## src/rtl/alu_pkg.sv

```systemverilog
// Shared constants for the ALU board interface: bus widths, opcode values,
// push-button indices and the debounce FSM state encoding.
package alu_pkg;

    localparam int NB_DATA      = 8;
    localparam int NB_OPCODE    = 6;
    localparam int N_PULSADORES = 3;

    localparam logic [NB_OPCODE-1:0] OP_ADD = 6'b100000;
    localparam logic [NB_OPCODE-1:0] OP_SUB = 6'b100010;
    localparam logic [NB_OPCODE-1:0] OP_AND = 6'b100100;
    localparam logic [NB_OPCODE-1:0] OP_OR  = 6'b100101;
    localparam logic [NB_OPCODE-1:0] OP_XOR = 6'b100110;
    localparam logic [NB_OPCODE-1:0] OP_SRA = 6'b000011;
    localparam logic [NB_OPCODE-1:0] OP_SRL = 6'b000010;
    localparam logic [NB_OPCODE-1:0] OP_NOR = 6'b100111;

    localparam int BTN_A  = 0;
    localparam int BTN_B  = 1;
    localparam int BTN_OP = 2;

    typedef enum logic [1:0] {
        ST_IDLE         = 2'd0,
        ST_WAIT_PRESS   = 2'd1,
        ST_PRESSED      = 2'd2,
        ST_WAIT_RELEASE = 2'd3
    } btn_state_e;

    // The debounced level stays high from the accepted press until the
    // release has been confirmed.
    function automatic logic is_level_high(input btn_state_e state);
        return (state == ST_PRESSED) || (state == ST_WAIT_RELEASE);
    endfunction

endpackage

```

## src/rtl/button_debouncer.sv

```systemverilog
// One push-button: 2-FF synchroniser, debounce FSM and stability counter.
// Emits a single-cycle qualify flag on an accepted press and a debounced level.
//
//  state           | meaning
//  ----------------+-------------------------------------------------------
//  ST_IDLE         | button released and stable, counter cleared
//  ST_WAIT_PRESS   | synced input high, counting consecutive high samples
//  ST_PRESSED      | press accepted, debounced level high
//  ST_WAIT_RELEASE | synced input low, counting consecutive low samples
//
// The qualify flag is decoded from the terminal count so that the top-level
// output register strobes on the same edge the FSM moves to ST_PRESSED.
module button_debouncer
    import alu_pkg::*;
#(
    parameter int DEBOUNCE_CYCLES = 1000000,
    parameter int NB_COUNTER      = 20
) (
    input  logic i_clock,
    input  logic i_reset,
    input  logic i_button,
    output logic o_qualify,
    output logic o_pressed
);

    localparam logic [NB_COUNTER-1:0] CNT_TERMINAL = NB_COUNTER'(DEBOUNCE_CYCLES);
    localparam logic [NB_COUNTER-1:0] CNT_ONE      = NB_COUNTER'(1);
    localparam logic [NB_COUNTER-1:0] CNT_MAX      = '1;

    logic                  sync_meta;
    logic                  sync_q;
    btn_state_e            state;
    btn_state_e            state_next;
    logic [NB_COUNTER-1:0] count;
    logic [NB_COUNTER-1:0] count_next;

    // Two-flop synchroniser for the raw, asynchronous button pin.
    always_ff @(posedge i_clock or negedge i_reset) begin
        if (!i_reset) begin
            sync_meta <= 1'b0;
            sync_q    <= 1'b0;
        end else begin
            sync_meta <= i_button;
            sync_q    <= sync_meta;
        end
    end

    // FSM state and stability counter registers.
    always_ff @(posedge i_clock or negedge i_reset) begin
        if (!i_reset) begin
            state <= ST_IDLE;
            count <= '0;
        end else begin
            state <= state_next;
            count <= count_next;
        end
    end

    // Next-state, counter update and qualify decode.
    always_comb begin
        state_next = state;
        count_next = count;
        o_qualify  = 1'b0;
        case (state)
            ST_IDLE: begin
                if (sync_q) begin
                    state_next = ST_WAIT_PRESS;
                    count_next = CNT_ONE;
                end
            end
            ST_WAIT_PRESS: begin
                if (count == CNT_TERMINAL) begin
                    state_next = ST_PRESSED;
                    count_next = '0;
                    o_qualify  = 1'b1;
                end else if (sync_q) begin
                    count_next = (count == CNT_MAX) ? count : count + CNT_ONE;
                end else begin
                    state_next = ST_IDLE;
                    count_next = '0;
                end
            end
            ST_PRESSED: begin
                if (!sync_q) begin
                    state_next = ST_WAIT_RELEASE;
                    count_next = CNT_ONE;
                end
            end
            ST_WAIT_RELEASE: begin
                if (count == CNT_TERMINAL) begin
                    state_next = ST_IDLE;
                    count_next = '0;
                end else if (!sync_q) begin
                    count_next = (count == CNT_MAX) ? count : count + CNT_ONE;
                end else begin
                    state_next = ST_PRESSED;
                    count_next = '0;
                end
            end
            default: begin
                state_next = ST_IDLE;
                count_next = '0;
            end
        endcase
    end

    assign o_pressed = is_level_high(state);

endmodule

```

## src/rtl/input_conditioner.sv

```systemverilog
// Board-side front end for the ALU controller: synchronises the slide
// switches, debounces every push-button and issues one-hot single-cycle load
// strobes together with a switch snapshot taken on the same edge.
module input_conditioner #(
    parameter int NB_DATA         = alu_pkg::NB_DATA,
    parameter int N_PULSADORES    = alu_pkg::N_PULSADORES,
    parameter int DEBOUNCE_CYCLES = 1000000,
    parameter int NB_COUNTER      = 20
) (
    input  logic                    i_clock,
    input  logic                    i_reset,
    input  logic [NB_DATA-1:0]      i_switches,
    input  logic [N_PULSADORES-1:0] i_pulsadores,
    output logic [NB_DATA-1:0]      o_switches,
    output logic [N_PULSADORES-1:0] o_pulsadores,
    output logic [N_PULSADORES-1:0] o_pressed
);

    logic [NB_DATA-1:0]      sw_meta;
    logic [NB_DATA-1:0]      sw_sync;
    logic [N_PULSADORES-1:0] qualify;
    logic [N_PULSADORES-1:0] pressed;
    logic [N_PULSADORES-1:0] strobe_sel;

    // Two-flop synchroniser for the slide switches.
    always_ff @(posedge i_clock or negedge i_reset) begin
        if (!i_reset) begin
            sw_meta <= '0;
            sw_sync <= '0;
        end else begin
            sw_meta <= i_switches;
            sw_sync <= sw_meta;
        end
    end

    for (genvar g = 0; g < N_PULSADORES; g++) begin : g_btn
        button_debouncer #(
            .DEBOUNCE_CYCLES (DEBOUNCE_CYCLES),
            .NB_COUNTER      (NB_COUNTER)
        ) u_debouncer (
            .i_clock   (i_clock),
            .i_reset   (i_reset),
            .i_button  (i_pulsadores[g]),
            .o_qualify (qualify[g]),
            .o_pressed (pressed[g])
        );
    end

    // Priority select: the lowest-index qualify wins, the rest are dropped.
    // Scanning downward lets the lowest set bit overwrite any higher one.
    always_comb begin
        strobe_sel = '0;
        for (int i = N_PULSADORES - 1; i >= 0; i--) begin
            if (qualify[i]) begin
                strobe_sel    = '0;
                strobe_sel[i] = 1'b1;
            end
        end
    end

    // Strobe register and switch snapshot, loaded on the same edge.
    always_ff @(posedge i_clock or negedge i_reset) begin
        if (!i_reset) begin
            o_pulsadores <= '0;
            o_switches   <= '0;
        end else begin
            o_pulsadores <= strobe_sel;
            if (|qualify) begin
                o_switches <= sw_sync;
            end
        end
    end

    assign o_pressed = pressed;

endmodule

```

## config.mk

```make
export PLATFORM = asap7
export DESIGN_NAME = input_conditioner
export DESIGN_NICKNAME = d
export VERILOG_FILES = /design/src/rtl/alu_pkg.sv /design/src/rtl/button_debouncer.sv /design/src/rtl/input_conditioner.sv
export SDC_FILE = /design/constraint.sdc
export NUM_CORES = 1
export LEC_CHECK = 0
export BUFFER_PORTS_ARGS = -buffer_cell BUFx2_ASAP7_75t_R
export CAP_MARGIN = 20
export CORE_ASPECT_RATIO = 0.75
export CORE_MARGIN = 0.5
export CORE_UTILIZATION = 64
export CORNER = WC
export CTS_CLUSTER_DIAMETER = 50
export DETAILED_ROUTE_END_ITERATION = 7
export PLACE_DENSITY = 0.85
export RECOVER_POWER = 25
export SLEW_MARGIN = 20
export SYNTH_ARGS = -nofsm -noshare
export SYNTH_HDL_FRONTEND = slang
export SYNTH_SLANG_ARGS = --single-unit
export TNS_END_PERCENT = 30
```

## constraint.sdc

```tcl
# times in ps, capacitances in fF
create_clock -name i_clock -period 1480 [get_ports i_clock]
set_input_delay 74 -clock i_clock [delete_from_list [all_inputs] [get_ports i_clock]]
set_output_delay 74 -clock i_clock [all_outputs]
set_load 3 [all_outputs]
```

## After elaboration in Yosys (flattened, before gate mapping)

Index checks and enable logic that the tools add are counted.

| storage, ports and cells | value |
|---|---|
| bits in latches | 0 |
| memories kept | 0 |
| bits in read-only memories | 0 |
| word-level logic and storage cells | 113 |
| RAM bits | 0 |
| output and inout bits | 14 |
| input port bits | 13 |
| flip-flop bits (word level) | 99 |

| operators by class | value |
|---|---|
| div/mod/pow operators | 0 |
| bitwise logic cells | 0 |
| $lt $le $gt $ge | 0 |
| add/sub/neg operators | 3 |
| shift operators | 0 |
| reduce and logical (&&, ||, !) cells | 13 |
| equality and inequality tests | 27 |
| multipliers | 0 |
| muxes and demuxes | 54 |

Operators by type and width:

| cell | number |
|---|---|
| 20-bit two-way mux | 21 |
| 20-bit case mux with 4 select lines | 3 |
| 20-bit equality test, second input constant | 6 |
| 20-bit by 1-bit adder with 20-bit output, second input constant | 3 |
| 2-bit two-way mux | 18 |
| 2-bit case mux with 4 select lines | 3 |
| 2-bit equality test, second input constant | 6 |
| 4-bit AND reduction | 3 |
| 3-bit two-way mux | 3 |
| 3-bit by 1-bit != test with 1-bit output, second input constant | 3 |
| 3-bit != test, second input constant | 3 |
| 2-bit by 1-bit equality test with 1-bit output, second input constant | 3 |
| 2-bit logical NOT | 3 |
| 1-bit two-way mux | 6 |
| 2-bit by 1-bit != test with 1-bit output, second input constant | 3 |
| 2-bit != test, second input constant | 3 |
| 2-bit AND reduction | 3 |
| 1-bit logical OR | 3 |
| 3-bit OR reduction | 1 |

## Longest topological paths before layout

Gate-level depths: netlist of the first run.

| depth | value |
|---|---|
| depth in word-level cells | 6 |
| depth in mapped cells | 9 |
| gate-level depth less buffers | 6 |

## Hierarchy

From an unflattened synthesis of the first run, not the netlist that was laid out.

| second synthesis, totals | value |
|---|---|
| cell total of the unflattened synthesis | 515 |
| area total of the unflattened synthesis | 78.542 µm² |

By module, submodules not included:

| module | cells an instance | seq. area each (µm²) | times used | area each (µm²) |
|---|---|---|---|---|
| button_debouncer at g_btn[0].u_debouncer ... | 147 | 9.098 | 2 | 21.214 |
| button_debouncer at g_btn[2].u_debouncer | 150 | 9.098 | 1 | 21.214 |
| input_conditioner | 71 | 10.235 | 1 | 14.901 |

## Least setup slack after synthesis of the first run

No wires, ideal clock.

| path | value |
|---|---|
| kind | register to register |
| start | register g_btn[1].u_debouncer.count[0] |
| end | register g_btn[1].u_debouncer.count[12] |
| clock period less this slack | 524.5 ps |
| path slack | 955.5 ps |
| library setup time | 33.0 ps |
| cell stages (with the launch flop) | 10 |
| path buffers | 3 |
| data required time | 1447.0 ps |
| arrival | 491.5 ps |
| cells stage by stage | DFFASRHQNx1 -> BUFx6f -> OR5x1 -> BUFx6f -> OR3x2 -> OR3x2 -> NAND2x2 -> OA21x2 -> AO32x1 -> BUFx3 |

| on the way | value |
|---|---|
| cells in the longest elaborated chain, start to end | 5 |
| elaborated cells between the ends (all ways) | 9 |
| those cells by class | add/sub (1); eq/ne (2); mux (6) |

RTL lines:

| what | RTL line | source |
|---|---|---|
| from (decl) | button_debouncer.sv:34 | `logic [NB_COUNTER-1:0] count;` |
| from (signal assigned) | button_debouncer.sv:55 | `count <= count_next;` |
| 20-bit by 1-bit adder with 20-bit output or 20-bit equality test (tied branches) | button_debouncer.sv:77, button_debouncer.sv:94 |  |
| 20-bit two-way mux | button_debouncer.sv:77, button_debouncer.sv:94 |  |
| 20-bit two-way mux (on tied branches) | button_debouncer.sv:93, button_debouncer.sv:76 |  |
| 20-bit two-way mux (on tied branches) | button_debouncer.sv:90, button_debouncer.sv:72 |  |
| 20-bit case mux with 4 select lines (*) | button_debouncer.sv:64 | `case (state)` |

Every way passes the cells marked *; elsewhere a longest branch is shown, timed or not.
A chain may end at the register's enable or synchronous reset.

## Worst setup path in the final report of the first run

| path | value |
|---|---|
| start | register g_btn[1].u_debouncer.count[0] |
| end | register g_btn[1].u_debouncer.count[17] |

Same word-level chain as after synthesis.

==> impl_metrics.ini, run 1 <==
[run_status]
status = finished clean

[power_and_ir_drop]
power_density_mw_per_mm2 = 1040
ir_drop_mv = 0.704
p_leak_nw = 821

[yosys]
yosysTopAreaCell = DFFASRHQNx1
synth_top_area_frac = 0.508
synth_most_common_cell = DFFASRHQNx1
synth_compound_area_frac = 0.143
avgSynthCellArea_um2 = 0.152
yosys-top-cells-area = DFFASRHQNx1 (51%), OR4x1 (4.1%), OAI21x1 (4.0%)
synth_area_um2 = 73.8
ys_seq_area_frac = 0.508
yosys_register_bits = 99
yosys.area_share.adder = 0
synth-simple-area-share = 0.261
synth_comb_area_leader = simple AND/OR/NAND/NOR gates
netlist_instances = 487
ys_top_cells_by_count = DFFASRHQNx1 (99), INVx1 (58), OR3x1 (32)
synth_ff_type = DFFASRHQNx1
ys.warnings.count = 1
ys_types = 35
synthXorXnorAreaFrac = 0.0284
async_flop_share = 1.00

[finish]
fin_util = 0.753
register_area_um2 = 37.5
multi_input_area_um2 = 31.9
area_growth_pct = 15.3
fill_cells = 513
fin_nets = 640
diodes = 0
drive_gt1_frac = 0.215
fin_area_um2 = 85.1

[clocking]
htreeDepth = 3
cts_buffers = 9
cts_buffer_depth = 2
path_clk_slew_ps = 54
cts_root_buf = BUFx4
cts_tree = done
cts_sinks = 99
clock_latency_ps = 101

[timing]
setup_viol = 0
max-slew-margin-rel = 0.0852
whs_ps = 16.0
worst_slew_pin_slew_ps = 293
slew_violations = 0
fin_crit_sh = 0.379
rsz0062_at_grt = no
fin_skew_ps = 9.74
finalHoldViolCount = 0
min_period_ps = 562
fmax_ghz = 1.78
finalSetupTns_ps = 0

[worst_setup_path]
reg2reg_depth = 6
r2r_setup_slack_ps = 918
crit_type = flop to flop
arrival_ps = 632
r2r-start = g_btn[1].u_debouncer.count[0]
crit_required_ps = 1550
cp_cell_sequence = OR5x1, OR3x2, OR2x2, OR3x1, XOR2x2, AO21x1
cp-end-kind = flop
r2r_end = g_btn[1].u_debouncer.count[17]
startpoint = g_btn[1].u_debouncer.count[0]
slowest_delay_ps = 142
crit_slowest_cell = DFFASRHQNx1
cp_max_fo = 10
critPathCapture = g_btn[1].u_debouncer.count[17]
startpoint_type = flop

[detailed_routing]
vias_per_cell = 7.19
ant_nets = 0
drt_pass1_iterations = 4
drc_errors = 0
m4_length_um = 124
drt_wl_total_mm = 1.27
wl_m3_um = 668
dr.first_iter.drc_count = 107
vias = 5031
wl_m2_um = 453
routedWlPerCell_um = 1.81

[global_routing]
overflow = 0
grt_pass1_vias = 4551
grt_max_degree = 55
grtUsageTotal = 0.115
grt_pass1_wl_mm = 2.07

[placed_design]
port_buffers = 26
gp_congestion = 0.553
place_area_um2 = 80.3
dpl.hpwl_um = 888

[worst_hold_path]
worstHoldStart = i_switches[6]
hp-class = input port to flop

[floorplanning]
fp.dieW_um = 13.4
die-area_um2 = 138
boundaryPins = 27
die_h_um = 10.3
core-area_um2 = 113
start_util = 0.653
rows = 34

[run]
maxCapViolations = 0
final cells by class:
type | instances | area share
Inverter | 58 | 0.0298
Clock inverter | 7 | 0.0204
Clock buffer | 9 | 0.0108
Tap cell | 68 | 0.0233
Tie cell | 99 | 0.0509
Timing Repair Buffer | 52 | 0.0492
Multi-Input combinational cell | 308 | 0.375
Sequential cell | 99 | 0.441
repair_timing:
action	in CTS	in global routing
hold endpoints to repair	41	0
hold buffers	23	0
resized for setup	0	0
setup buffers	0	0
layout by cell type, fill, tap and decap left out, types with 17 or more instances in the layout:
cell         Yosys  layout
AND2x2          17      17
INVx1           58      58
NAND2x1         23      23
OAI21x1         25      25
BUFx2           15      49
AND3x1          30      30
NOR2x1          19      19
TIEHIx1          1      99
OR3x1           32      32
OR4x1           30      30
AOI21x1         23      23
OR2x2           17      17
DFFASRHQNx1     99      99
critical path: cells and delay by family, from the launching register on:
kind	cells	cell delay (ps)
simple gates	4	307
flops	1	142
xor+xnor	1	55
compound gates	1	27
layer usage:
layer / track usage / share of wire
M7: 0 / 0
M5: 0.0223 / 0.014
M2: 0.282 / 0.36
M6: 0 / 0
M3: 0.235 / 0.53
M4: 0.0278 / 0.098
registers in the layout, summed over array words and instances (netlist names):
signal / cells
g_btn.u_debouncer.sync_q: 3
o_pulsadores: 3
sw_meta: 8
g_btn.u_debouncer.state: 6
o_switches: 8
sw_sync: 8
g_btn.u_debouncer.sync_meta: 3
g_btn.u_debouncer.count: 60
worst min-delay path by stage:
stage                                endpoint  slack (ps)  cells past startpoint
6_report                           sw_meta[6]          16                      3
5_1_grt        g_btn[0].u_debouncer.sync_meta          10                      3
4_1_cts                            sw_meta[7]          14                      3
3_5_place_dp                       sw_sync[7]          68                      1
3_3_place_gp      g_btn[2].u_debouncer.sync_q          67                      1
2_1_floorplan   g_btn[0].u_debouncer.count[0]          46                      0
logic make-up after synthesis:
logic type / count (synthesis)
AOI/OAI and AO/OA: 92
DFF: 99
other: 1
and+or+nand+nor: 203
buffers and inverters: 79
xor gates and xnor gates: 13
report_power, final:
part / switching (mW) / total [mW] / internal (mW)
clock: 0.0254 / 0.0380 / 0.0126
combinational: 0.00613 / 0.0103 / 0.00353
sequential: 0.00129 / 0.0406 / 0.0391
through the flow:
step                setup WS (ps)  total power, mW  instances
floorplan                     955           0.0488        585
global placement              939           0.0506        659
detailed placement            932           0.0508        659
CTS                           922           0.0887        698
global route                  911           0.0916        700
finish                        918           0.0889        700
Power figures use the tool's default switching activity.
==> inputs of run 2 (changes only) <==
--- a/config.mk
+++ b/config.mk
@@ -9,11 +9,11 @@
 export CAP_MARGIN = 20
 export CORE_ASPECT_RATIO = 0.75
 export CORE_MARGIN = 0.5
-export CORE_UTILIZATION = 64
+export CORE_UTILIZATION = 55
 export CORNER = WC
 export CTS_CLUSTER_DIAMETER = 50
 export DETAILED_ROUTE_END_ITERATION = 7
-export PLACE_DENSITY = 0.85
+export PLACE_DENSITY = 0.78
 export RECOVER_POWER = 25
 export SLEW_MARGIN = 20
 export SYNTH_ARGS = -nofsm -noshare
==> constraint.sdc (replaced) <==
# times in ps, capacitances in fF
create_clock -name i_clock -period 480 [get_ports i_clock]
set_input_delay 24 -clock i_clock [delete_from_list [all_inputs] [get_ports i_clock]]
set_output_delay 24 -clock i_clock [all_outputs]
set_load 3 [all_outputs]
==> impl_metrics.ini, run 2 (synthesized netlist as in run 1, its figures left out) <==
[timing]
fmax_ghz = 2.06
finalHoldViolCount = 0
slew_violations = 0
rsz0062_at_grt = yes
setup_viol = 2
min_period_ps = 486
fin_skew_ps = 12.0
fin_crit_sh = 1.01
setup_ws_ps = -5.69
max-slew-margin-rel = 0.343
worst_slew_pin_slew_ps = 210

[detailed_routing]
wl_m2_um = 504
drt_wl_total_mm = 1.41
wl_m3_um = 750
ant_nets = 0
vias_per_cell = 6.89
m4_length_um = 135
drc_errors = 0
drt_pass1_iterations = 3
dr.first_iter.drc_count = 158
vias = 5511
routedWlPerCell_um = 1.77

[power_and_ir_drop]
p_comb_frac = 0.135
p_int_uw = 174
p_leak_nw = 958
switching_share = 0.373
seqPwrFrac = 0.441
p_sw_uw = 104
ir_drop_mv = 1.60
power_density_mw_per_mm2 = 3020
pwr-share-clk = 0.424

[worst_setup_path]
r2r_setup_slack_ps = -6
crit_required_ps = 552
arrival_ps = 558
cp_max_fo = 7
startpoint_type = flop
crit_type = flop to flop
reg2reg_depth = 6
cp-end-kind = flop

[floorplanning]
fp.dieW_um = 14.4
rows = 37
die_h_um = 11.0
core-area_um2 = 133
die-area_um2 = 159
start_util = 0.556
boundaryPins = 27

[global_routing]
grt_pass1_vias = 5030
grt_pass1_wl_mm = 2.34
grt_max_degree = 58
grtUsageTotal = 0.113
overflow = 0

[clocking]
cts_buffer_depth = 2
cts_sinks = 99
htreeDepth = 3
clock_latency_ps = 104
cts_buffers = 9
cts_root_buf = BUFx4
cts_tree = done
path_clk_slew_ps = 58

[placed_design]
place_area_um2 = 85.1
place_ws_ps = -2.30
gp_congestion = 0.575
dpl.hpwl_um = 973
port_buffers = 26

[finish]
regMostFlops = g_btn.u_debouncer.count
diodes = 0
fin_area_um2 = 92.4
fin_nets = 734
layout_common_cells = BUFx2 (136), DFFASRHQNx1 (99), TIEHIx1 (99), INVx1 (58), OR3x1 (31)
fill_cells = 638
largest_reg_flops = 60
area_growth_pct = 25.1
drive_gt1_frac = 0.320
layout_commonest_cell = BUFx2

[run_status]
status = finished with violations
violations = negative setup slack

[worst_hold_path]
hp-class = input port to flop
whs_path_depth = 5

[run]
maxCapViolations = 0
-- run 2: routing by layer --
| layer | global-route usage | vias to the layer above | share of wire |
|---|---|---|---|
| M1 | - | 2064 | - |
| M5 | 0.0221 | 0 | 0.016 |
| M6 | 0 | 0 | 0 |
| M4 | 0.0267 | 37 | 0.095 |
| M3 | 0.236 | 340 | 0.53 |
| M7 | 0 | - | 0 |
| M2 | 0.269 | 3070 | 0.36 |
-- run 2: power by group through the flow --
stage | clock (mW) | combinational (mW) | sequential (mW)
floorplan | 0 | 0.0214 | 0.127
global placement | 0 | 0.0307 | 0.127
detailed placement | 0 | 0.0313 | 0.127
CTS | 0.119 | 0.0366 | 0.123
global route | 0.124 | 0.0398 | 0.123
finish | 0.118 | 0.0376 | 0.123
-- run 2: worst max-delay path: stages, from the launching register on --
cell and delay [ps]:
DFFASRHQNx1 103, OR4x1 76, OR4x2 94, OR3x1 57, OR4x1 71, XNOR2x1 23
AND2x2 32
-- run 2: final timing paths --
kind,from,to
max reg2reg,g_btn[2].u_debouncer.count[3],g_btn[2].u_debouncer.count[14]
max,g_btn[2].u_debouncer.count[3],g_btn[2].u_debouncer.count[14]
min,i_switches[3],sw_meta[3]
max in group asynchronous,i_reset,o_pulsadores[0]
min in group asynchronous,i_reset,g_btn[2].u_debouncer.count[9]
min reg2reg,sw_meta[2],sw_sync[2]
-- run 2: area by class of cell --
cell class	instances	area [um^2]	share of cell area
Clock inverter	7	1.74	0.0188
Timing Repair Buffer	145	11.0	0.119
Multi-Input combinational cell	309	32.1	0.348
Inverter	58	2.54	0.0275
Sequential cell	99	37.5	0.406
Tap cell	74	2.16	0.0234
Clock buffer	9	0.919	0.00994
Tie cell	99	4.33	0.0469
-- run 2: per-stage QoR --
stage	power, mW	setup TNS, ps	hold slack [ps]	instances	util
finish	0.279	-6.03	14.4	800	0.696
global route	0.287	-54.0	11.2	800	0.696
CTS	0.279	-13.0	14.5	790	0.689
detailed placement	0.158	-7.97	30.9	726	0.642
global placement	0.158	0	30.7	726	0.642
floorplan	0.149	-192	-4.25	585	-
-- run 2: timing repair --
item,in CTS,in global routing
endpoints found under the hold margin,68,0
setup endpoints to repair,10,22
gates cloned,0,1
hold buffers,48,0
setup buffers,0,9
pin swaps,0,12
